<file path="src/rtl/cpu_pkg.sv">
// cpu_pkg: shared types and constants for the CPU sequencer slice.
//   state_e      - sequencer FSM state encoding (3 bits, visible on debug port)
//   PCS_*        - next-PC select encodings driven by the Control decoder
//   DEF_*        - default reset PC and interrupt vector
package cpu_pkg;

  typedef enum logic [2:0] {
    ST_IDLE  = 3'd0,
    ST_FETCH = 3'd1,
    ST_EXEC  = 3'd2,
    ST_MEM   = 3'd3,
    ST_INT   = 3'd4
  } state_e;

  localparam logic [1:0] PCS_INC = 2'd0;  // pc + 1
  localparam logic [1:0] PCS_REL = 2'd1;  // pc + 1 + sext(imm22)
  localparam logic [1:0] PCS_ABS = 2'd2;  // jump_target
  localparam logic [1:0] PCS_BRZ = 2'd3;  // relative if Z, else pc + 1

  localparam logic [31:0] DEF_RESET_PC   = 32'h0000_0000;
  localparam logic [31:0] DEF_INT_VECTOR = 32'h0000_0100;

endpackage

</file>
<file path="src/rtl/next_pc_calc.sv">
// next_pc_calc: combinational next-PC mux/adder.
//   i_pc          current PC
//   i_imm         ir[21:0], signed word offset relative to pc+1
//   i_jump_target absolute target
//   i_zero_flag   ALU Z flag, selects taken/not-taken for PCS_BRZ
//   i_pc_selector PCS_* encoding
//   o_next_pc     selected next PC (mod 2^32, wrap is silent)
module next_pc_calc
  import cpu_pkg::*;
(
  input  logic [31:0] i_pc,
  input  logic [21:0] i_imm,
  input  logic [31:0] i_jump_target,
  input  logic        i_zero_flag,
  input  logic [1:0]  i_pc_selector,
  output logic [31:0] o_next_pc
);

  logic [31:0] w_pc_inc;
  logic [31:0] w_pc_rel;

  assign w_pc_inc = i_pc + 32'd1;
  assign w_pc_rel = w_pc_inc + {{10{i_imm[21]}}, i_imm};

  always_comb begin
    o_next_pc = w_pc_inc;
    case (i_pc_selector)
      PCS_INC: o_next_pc = w_pc_inc;
      PCS_REL: o_next_pc = w_pc_rel;
      PCS_ABS: o_next_pc = i_jump_target;
      PCS_BRZ: o_next_pc = i_zero_flag ? w_pc_rel : w_pc_inc;
      default: o_next_pc = w_pc_inc;
    endcase
  end

endmodule

</file>
<file path="src/rtl/pc_sequencer.sv">
// pc_sequencer: multi-cycle instruction sequencer. Owns PC, IR, interrupt
// enable and EPC; steps FETCH -> EXEC -> (MEM) -> (INT) and gates all
// architectural writes through the single-cycle `commit` strobe.
//   clk, rst              clock / async active-low reset
//   instr_ready, ir_in    instruction port handshake and data
//   pc_selector, jump_target, zero_flag, data_access, ion, iof
//                         Control inputs, only looked at in EXEC/MEM
//   data_ready            data memory access complete
//   irq                   level interrupt request, sampled at commit
//   pc, ir, epc, int_enable  architectural state (registered)
//   fetch_req, commit, int_ack  combinational strobes
//   state                 FSM state for debug
module pc_sequencer
  import cpu_pkg::*;
#(
  parameter logic [31:0] RESET_PC   = DEF_RESET_PC,
  parameter logic [31:0] INT_VECTOR = DEF_INT_VECTOR
) (
  input  logic        clk,
  input  logic        rst,
  input  logic        instr_ready,
  input  logic [31:0] ir_in,
  input  logic [1:0]  pc_selector,
  input  logic [31:0] jump_target,
  input  logic        zero_flag,
  input  logic        data_access,
  input  logic        data_ready,
  input  logic        ion,
  input  logic        iof,
  input  logic        irq,
  output logic [31:0] pc,
  output logic [31:0] ir,
  output logic        fetch_req,
  output logic        commit,
  output logic        int_enable,
  output logic        int_ack,
  output logic [31:0] epc,
  output logic [2:0]  state
);

  state_e      r_state;
  state_e      w_state_nxt;
  logic [31:0] r_pc;
  logic [31:0] r_ir;
  logic [31:0] r_epc;
  logic        r_int_en;
  logic [31:0] w_next_pc;
  logic        w_take_int;

  next_pc_calc u_next_pc (
    .i_pc          (r_pc),
    .i_imm         (r_ir[21:0]),
    .i_jump_target (jump_target),
    .i_zero_flag   (zero_flag),
    .i_pc_selector (pc_selector),
    .o_next_pc     (w_next_pc)
  );

  // Pre-commit enable is used so an ION instruction cannot be interrupted
  // on its own commit (one-instruction shadow).
  assign w_take_int = irq & r_int_en;

  // State register
  always_ff @(posedge clk or negedge rst) begin
    if (!rst) r_state <= ST_IDLE;
    else      r_state <= w_state_nxt;
  end

  // Next-state logic
  always_comb begin
    w_state_nxt = r_state;
    case (r_state)
      ST_IDLE:  w_state_nxt = ST_FETCH;
      ST_FETCH: w_state_nxt = instr_ready ? ST_EXEC : ST_FETCH;
      ST_EXEC: begin
        if (data_access)     w_state_nxt = ST_MEM;
        else if (w_take_int) w_state_nxt = ST_INT;
        else                 w_state_nxt = ST_FETCH;
      end
      ST_MEM: begin
        if (!data_ready)     w_state_nxt = ST_MEM;
        else if (w_take_int) w_state_nxt = ST_INT;
        else                 w_state_nxt = ST_FETCH;
      end
      ST_INT:   w_state_nxt = ST_FETCH;
      default:  w_state_nxt = ST_IDLE;
    endcase
  end

  // Output strobes
  always_comb begin
    fetch_req = 1'b0;
    commit    = 1'b0;
    int_ack   = 1'b0;
    case (r_state)
      ST_FETCH: fetch_req = 1'b1;
      ST_EXEC:  commit    = ~data_access;
      ST_MEM:   commit    = data_ready;
      ST_INT:   int_ack   = 1'b1;
      default:  ;
    endcase
  end

  // Architectural state
  always_ff @(posedge clk or negedge rst) begin
    if (!rst) begin
      r_pc     <= RESET_PC;
      r_ir     <= '0;
      r_epc    <= '0;
      r_int_en <= 1'b0;
    end else begin
      if (r_state == ST_FETCH && instr_ready) r_ir <= ir_in;
      if (commit) begin
        r_pc <= w_next_pc;
        // iof has priority over ion
        if (iof)      r_int_en <= 1'b0;
        else if (ion) r_int_en <= 1'b1;
      end
      if (r_state == ST_INT) begin
        r_epc    <= r_pc;
        r_pc     <= INT_VECTOR;
        r_int_en <= 1'b0;
      end
    end
  end

  assign pc         = r_pc;
  assign ir         = r_ir;
  assign epc        = r_epc;
  assign int_enable = r_int_en;
  assign state      = r_state;

endmodule

</file>
<file path="config.mk">
export PLATFORM = ihp-sg13g2
export DESIGN_NAME = pc_sequencer
export DESIGN_NICKNAME = d
export VERILOG_FILES = /design/src/rtl/cpu_pkg.sv /design/src/rtl/next_pc_calc.sv /design/src/rtl/pc_sequencer.sv
export SDC_FILE = /design/constraint.sdc
export NUM_CORES = 1
export LEC_CHECK = 0
export ABC_CLOCK_PERIOD_IN_PS = 5900
export BUFFER_PORTS_ARGS = -buffer_cell sg13g2_buf_4
export CAP_MARGIN = 20
export CORE_ASPECT_RATIO = 0.75
export CORE_MARGIN = 17
export CORE_UTILIZATION = 50
export DETAILED_ROUTE_END_ITERATION = 8
export GPL_TIMING_DRIVEN = 0
export HOLD_SLACK_MARGIN = 0.1
export MAX_ROUTING_LAYER = Metal4
export PLACE_DENSITY = 0.73
export SYNTH_ARGS = -nofsm -noshare
export SYNTH_HDL_FRONTEND = slang
export SYNTH_SLANG_ARGS = --single-unit
</file>
<file path="constraint.sdc">
create_clock -name clk -period 5.9 [get_ports clk]
set_input_delay 0.295 -clock clk [delete_from_list [all_inputs] [get_ports clk]]
set_output_delay 0.295 -clock clk [all_outputs]
set_load 0.02 [all_outputs]
</file>
======== Word level (Yosys, flattened, before mapping) ========
Index checks and enable logic that the tools add are counted.
operators by class
  add/sub/neg operators ................... 2
  equal/unequal tests ..................... 7
  mux-type cells .......................... 16
  bitwise operators ....................... 2
  reduce and logical (&&, ||, !) cells .... 7
operator list
  operator                                              number
  case mux 32 bit (4 select lines)                      1
  2-to-1 mux 32 bit                                     3
  adder 32 x 1 -> 32 bit (second input constant)        1
  adder 32 bit                                          1
  case mux 3 bit (4 select lines)                       1
  2-to-1 mux 3 bit                                      3
  equality test 3 x 2 -> 1 bit (second input constant)  2
  2-to-1 mux 1 bit                                      6
  equality test 2 bit (second input constant)           2
  equality test 3 x 1 -> 1 bit (second input constant)  1
  equality test 3 bit (second input constant)           1
  zero test 3 bit                                       1
  nonzero test 3 bit                                    1
  equality test 2 x 1 -> 1 bit (second input constant)  1
  zero test 2 bit                                       1
  2-to-1 mux 2 bit                                      1
  case mux 1 bit (2 select lines)                       1
  AND reduction 2 bit                                   1
  nonzero test 2 bit                                    1
  OR reduction 2 bit                                    1
  AND 1 bit                                             1
  logical AND 1 bit                                     1
  NOT 1 bit                                             1
word-level totals
  register bits ........................... 100
  bits of input ports ..................... 75
  output and inout bits ................... 103
  word-level logic and storage cells ...... 39

======== Logic depth before layout (Yosys ltp) ========
Gate-level depths: netlist of the first run.
  depth in word-level cells ............... 6
  gate-level depth with buffers ........... 19
  gate-level depth less buffers ........... 14

======== Modules after synthesis ========
A second synthesis of the first run with hierarchy kept.
second synthesis, totals
  cells, all modules ...................... 1071
  area total of the unflattened synthesis .. 15530.0 µm²
modules (own cells, without submodules)
  module        instances  cells an instance  area each (µm²)  seq. area each (µm²)
  pc_sequencer  1          306                7796.5           4898.9
  next_pc_calc  1          765                7733.5           0.0

======== Worst setup path before layout of the first run ========
OpenSTA, ideal clock, no wires.
  path type ............................... flip-flop to flip-flop
  start point ............................. register r_pc[1] (netlist: pc[1])
  end point ............................... register r_pc[23] (netlist: pc[23])
  arrival ................................. 2380 ps
  slack ................................... 3385 ps
  stages on the path, launching flop included .. 18
  path buffers ............................ 4
  period minus slack after synthesis ...... 2515 ps
  cell sequence ........................... dfrbpq_1 > buf_16 > nand4_1 > buf_4 > buf_4 > nor4_2 > mux2_1 > nor3_1 > nand3_1 > or4_1 > a221oi_1 > or3_2 > buf_8 > mux2_2 > a22oi_1 > nand2b_1 > and3_1 > nor4_2
between the ends
  cells in the longest elaborated chain, start to end .. 6
ends and longest elaborated chain
  item                                RTL line             source
  from (decl)                         pc_sequencer.sv:43   logic [31:0] r_pc;
  from (signal assigned)              pc_sequencer.sv:114  r_pc <= w_next_pc;
  adder 32 x 1 -> 32 bit *            next_pc_calc.sv:22   assign w_pc_inc = i_pc + 32'd1;
  adder 32 bit                        next_pc_calc.sv:23   assign w_pc_rel = w_pc_inc + {{10{i_imm[21]}}, i_imm};
  2-to-1 mux 32 bit                   next_pc_calc.sv:31   PCS_BRZ: o_next_pc = i_zero_flag ? w_pc_rel : w_pc_inc;
  case mux 32 bit (4 select lines) *  next_pc_calc.sv:27   case (i_pc_selector)
  2-to-1 mux 32 bit *                 pc_sequencer.sv:113  if (commit) begin
  2-to-1 mux 32 bit *                 pc_sequencer.sv:119  if (r_state == ST_INT) begin
Mark *: on every way between the ends. The rest lies on a longest branch, timed or not. The select of a mux whose other input is x is not followed.
A chain may end at the register's enable or synchronous reset.

======== Worst setup path in the final report of the first run ========
  start point ............................. register r_pc[2] (netlist: pc[2])
  end point ............................... register r_pc[26] (netlist: pc[26])
The elaborated chain is that of the path after synthesis.

==> metrics, run 1 <==
GR Overflow Total=0; fin area=19000 um2; syn nets=1169; worst reg2reg path depth=20; Worst Path Max Fanout=8; Rel. slew slack=79.3%; worst vdd ir=6.13 mV; number of CTS-inserted buffers=17; Yosys reg bits=100; CTS Hold Bufs=0; type of the most critical hold path=primary input to register; Fmax=0.281 GHz; max_cap viols=0; I/O pin total=178; Total Wirelength=45.9 mm; vias in the first global route=9444; Yosys warnings=1; core area=29400 um2; status=complete, but fails checks; Rows=39; Clock Sinks=100; Worst Setup Start Kind=register; initial antenna violation count=0; die area=42900 um2; Post-Synthesis Cells=1094; synth cell count leaders=o21ai_1 (132), nand2_1 (114), dfrbpq_1 (100), buf_1 (92), nor2_1 (76); most frequent cell after synthesis=o21ai_1; Synth area leaders=dfrbpq_1 (33%), o21ai_1 (8.0%), mux2_1 (6.3%); Placer Congestion=0.718; Final min period=3.56 ns; well tap count=0; Worst Setup Path Type=register to register; RR Endpoint=pc[26]; hold path start=ir_in[7]; sequential area share after synthesis=between 30% and 40%; Netlist Area Pre-Place=15000 um2; Pleak=761 nW; WP data required=approximately 6 ns; Area growth, synth to finish=27.0%; fill cell count=about 1600; worst skew pair latency=between 0.3 and 0.4 ns; First-pass DRT Iterations=5; Hold Path Stages=3; Netlist cell types=37; R2R setup slack=2.34 ns; Post-DP HPWL=around 37 mm; Initial Utilization=50.9%; grt Metal2 use=a little under a third; clock-pin transition on the worst setup and hold timing paths=0.03 ns; Die Y=184 um; 1st-iter DRT viols=766; Final Skew=0.0128 ns; Final Hold Fails=0; largest net degree at the start of global routing=17; CP Capture Type=register; CP arrival=between 3 and 4 ns; DR vias=9363; Metal4 usage=less than 1%; power per cell area=237 nW/um2; synthesized area per cell=13.7 um2; count of pins over their slew limit=0; first-pass GRT wire length=roughly 69 mm; Yosys top cell area share=32.8%; Routed wire per std cell=33.0 um; area leader, netlist=dfrbpq_1; placed cell areas=roughly 18000 um2; CTS Root Cell=buf_8; pins over their fanout limit=1; worst hold endpoint=ir[7]; CTS tree=built; clk buf depth=2; # setup viols final=0; total power draw=0.00451 W; r2r startpoint=pc[2]; Total GRT Usage=between 10% and 20%; die width=234 um; Total Neg Setup Slack=0 ns; Post-route DRC=0; setup bufs post-CTS=0; net count reported at finish=1457; share of cells above drive strength 1=17.1%; failing checks=fanout limit; busiest grt layer=Metal2; top_reg_cell synth=dfrbpq_1; routing usage on Metal3=25.0%; H-tree levels=4; port bufs=between 150 and 200; final worst-path cycle share=roughly three fifths; post-route antenna net violation count=0; ant diodes=0; worst slew pin tran=0.520 ns; # resized after CTS=0; Vias/cell=6.73; RSZ-0062 raised after global routing=no
[flip-flops by register name, indices dropped and copies added, names as in the netlist]
signal / cells
epc: 32
ir: 32
pc: 32
state: 3
int_enable: 1
[per-layer routing]
metal,up-vias,routed length [um]
Metal5,-,0
Metal4,0,3110
Metal3,489,23000
Metal2,4371,19800
Metal1,4503,-
[worst max-delay path: stages, from the launching register on]
cell and delay, ns:
dfrbpq_1 0.25, buf_16 0.11, buf_1 0.19, nand4_1 0.21
buf_4 0.14, buf_4 0.09, buf_1 0.16, nor4_2 0.30
mux2_1 0.27, nor3_1 0.12, nand3_1 0.12, or4_1 0.24
a221oi_1 0.18, or3_2 0.18, buf_8 0.09, buf_1 0.17
mux2_1 0.24, nor3_1 0.10, a21oi_1 0.06, nand2b_1 0.10
a22oi_1 0.11
[worst max path at each step]
stage	slack [ns]	depth (start not counted)	to	start
6_report	2.34	20	pc[26]	pc[2]
5_1_grt	2.11	18	pc[26]	pc[1]
4_1_cts	2.45	20	pc[26]	pc[2]
3_5_place_dp	2.47	20	pc[26]	pc[2]
3_3_place_gp	2.88	16	pc[26]	pc[1]
2_1_floorplan	3.39	17	pc[23]	pc[1]
[cell usage in the layout (no fill, tap or decap), types with 52 or more instances in the layout]
cell      count
a21oi_1      73
buf_1       186
buf_4       182
dfrbpq_1    100
inv_1        57
mux2_1       52
nand2_1     114
nor2_1       76
o21ai_1     132
xnor2_1      62
[kinds of logic after synthesis]
group / count (synthesis) / share of synthesized area (%)
AO/OA/AOI/OAI: 288 / 19.7
buffers and inverters: 164 / 8.87
multiplexers: 54 / 6.58
flip-flops: 100 / 32.8
XOR/XNOR: 78 / 7.57
AND/OR/NAND/NOR: 410 / 24.5
[power by group]
group          total (W)  internal (W)  switching, W
clock           0.000635      0.000413      0.000222
sequential       0.00144       0.00131      0.000129
combinational    0.00243       0.00102       0.00141
total            0.00451       0.00274       0.00177
[stage by stage]
step / setup WS [ns] / hold WS, ns / instances / utilization [%]
detailed placement: 2.47 / 0.278 / 1363 / 61.9
floorplan: 3.39 / 0.323 / 1094 / -
finish: 2.34 / 0.148 / 1392 / 64.7
global route: 2.11 / 0.121 / 1392 / 64.7
CTS: 2.45 / 0.125 / 1392 / 64.7
global placement: 2.88 / 0.274 / 1269 / 59.6
[area by class of cell]
type	instances	area [um2]	share of cell area [%]
multi-input combinational	830	8730	46.0
sequential	100	4900	25.8
timing repair buffer	269	3220	17.0
buffer	119	1080	5.69
clock buffer	17	749	3.95
inverter	45	245	1.29
clock inverter	12	65.3	0.344
Power figures use the tool's default switching activity.
==> inputs of run 2 (changes only) <==
- ABC_CLOCK_PERIOD_IN_PS: 5900 -> 3650
- clock period: 5.9 -> 3.65 ns (I/O delays scaled with it)
==> metrics, run 2 (synthesis results as in run 1) <==
CP Capture Type=register (unchanged); CP arrival=3.58 ns (was 3.74 ns); Total Neg Setup Slack=0 ns (unchanged); first-pass GRT wire length=70.0 mm (was 68.9 mm); placed cells=1363 (unchanged); clock-pin transition on the worst setup and hold timing paths=0.03 ns (about the same); GR Overflow Total=0 (unchanged); Pleak=737 nW (was 761 nW); Worst Setup Start Kind=register (unchanged); status=complete, but fails checks (unchanged); Final Skew=0.00747 ns (was 0.0128 ns); ant diodes=0 (unchanged); CTS tree=built (unchanged); commonest non-fill, non-tap cells in the layout=buf_1 (190), buf_4 (183), o21ai_1 (132), nand2_1 (114), dfrbpq_1 (100) (was buf_1 (186), buf_4 (182), o21ai_1 (132), nand2_1 (114), dfrbpq_1 (100)); well tap count=0 (unchanged); Post-route DRC=0 (unchanged); Worst Setup Path Type=register to register (unchanged); worst vdd ir=9.84 mV (was 6.13 mV); Metal4 usage=0.338% (unchanged); Total GRT Usage=19.8% (was 19.5%); WP data required=3.82 ns (was 6.07 ns); Area growth, synth to finish=31.6% (was 27.0%); I/O pin total=178 (unchanged); pins over their fanout limit=1 (unchanged); largest net degree at the start of global routing=17 (unchanged); commonest non-fill, non-tap cell in the layout=buf_1 (unchanged); post-route antenna net violation count=0 (unchanged); core area=29400 um2 (unchanged); worst skew pair latency=0.31 ns (about the same); net count reported at finish=1502 (was 1457); initial antenna violation count=0 (unchanged); # setup viols final=0 (unchanged); Post-DP HPWL=37.4 mm (unchanged); die area=42900 um2 (unchanged); Die Y=184 um (unchanged); slowest cell on the critical path=dfrbpq_1 (was nor4_2); 1st-iter DRT viols=720 (was 766); Clock Sinks=100 (unchanged); fill cell count=1527 (was 1591); worst slew pin tran=0.532 ns (was 0.520 ns); Initial Utilization=50.9% (unchanged); Rows=39 (unchanged); number of CTS-inserted buffers=17 (unchanged); max_cap viols=0 (unchanged); final worst-path cycle share=93.6% (was 60.4%); routing usage on Metal3=25.1% (was 25.0%); power per cell area=373 nW/um2 (was 237 nW/um2); H-tree levels=4 (unchanged); busiest grt layer=Metal2 (unchanged); Finished Layout Cells=1437 (was 1392); First-pass DRT Iterations=5 (unchanged); vias in the first global route=9607 (was 9444); Placer Congestion=0.718 (unchanged); Fmax=0.293 GHz (was 0.281 GHz); Vias/cell=6.62 (was 6.73); die width=234 um (unchanged); Final Util=67.0% (was 64.7%); Final min period=3.42 ns (was 3.56 ns); port bufs=175 (unchanged); Final Hold Fails=0 (unchanged); Total Wirelength=46.6 mm (was 45.9 mm); CTS Root Cell=buf_8 (unchanged); failing checks=fanout limit (unchanged); Rel. slew slack=78.8% (was 79.3%); Routed wire per std cell=32.5 um (was 33.0 um); worst stage delay on the critical path=0.25 ns (was 0.30 ns); grt Metal2 use=32.3% (was 31.6%); DR vias=9512 (was 9363); CP Cell Sequence=buf_16 > buf_1 > nand4_1 > buf_4 > buf_4 > buf_1 > nor4_2 > buf_2 > mux2_1 > nor3_1 > nand3_1 > or4_1 > a221oi_1 > or3_2 > buf_8 > buf_2 > mux2_1 > nor3_1 > a21oi_1 > nand2b_1 > a22oi_1 (was buf_16 > buf_1 > nand4_1 > buf_4 > buf_4 > buf_1 > nor4_2 > mux2_1 > nor3_1 > nand3_1 > or4_1 > a221oi_1 > or3_2 > buf_8 > buf_1 > mux2_1 > nor3_1 > a21oi_1 > nand2b_1 > a22oi_1); Worst Path Max Fanout=8 (unchanged); type of the most critical hold path=primary input to register (unchanged); count of pins over their slew limit=0 (unchanged); clk buf depth=2 (unchanged); RSZ-0062 raised after global routing=no (unchanged); share of cells above drive strength 1=16.9% (was 17.1%)
[run 2: final cells by class]
cell class                 instances  area, um2  share of cell area, %
buffer                           119       1080                   5.50
clock inverter                    12       65.3                  0.332
inverter                          45        245                   1.24
sequential                       100       4900                   24.9
multi-input combinational        830       8740                   44.4
clock buffer                      17        749                   3.81
timing repair buffer             314       3900                   19.8
[run 2: routing by layer]
layer | routed length [um] | up-vias
Metal2 | 20400 | 4452
Metal1 | - | 4603
Metal5 | 0 | -
Metal3 | 23100 | 457
Metal4 | 3120 | 0
[run 2: final timing paths]
kind	cells after the start	slack, ns	from	endpoint
max reg2reg	21	0.23	pc[2]	pc[26]
max in group asynchronous	5	2.66	rst	ir[0]
max	21	0.23	pc[2]	pc[26]
min in group asynchronous	3	0.46	rst	pc[30]
min	3	0.13	jump_target[29]	pc[29]
min reg2reg	2	0.28	epc[18]	epc[18]
[run 2: power breakdown]
group / total [W] / switching [W] / internal [W]
logic: 0.00399 / 0.00230 / 0.00168
clock network: 0.00103 / 0.000362 / 0.000667
registers: 0.00232 / 0.000209 / 0.00211
[run 2: through the flow]
stage | instance area, um2 | worst slack [ns] | total power, W | hold WS (ns)
after floorplan | 15000 | 1.14 | 0.00474 | 0.278
after global placement | 17500 | 0.632 | 0.00596 | 0.274
after detailed placement | 18200 | 0.218 | 0.00618 | 0.278
after CTS | 19600 | 0.201 | 0.00726 | 0.108
after global routing | 19700 | 0.0389 | 0.00772 | 0.117
final | 19700 | 0.235 | 0.00734 | 0.133
[run 2: timing repair]
action                                  in CTS  in global routing
endpoints found under the hold margin       36                  0
endpoints found under the setup margin       0                  5
setup buffers                                0                  8
hold buffers                                37                  0
resized for setup                            0                  2
[run 2: critical path, delay by kind of cell, from the launching register on]
kind                   cells  cell delay, ns
AOI/OAI and AO/OA          3            0.35
buffers and inverters      8            1.05
DFF                        1            0.25
muxes                      2            0.42
and+or+nand+nor            8            1.20
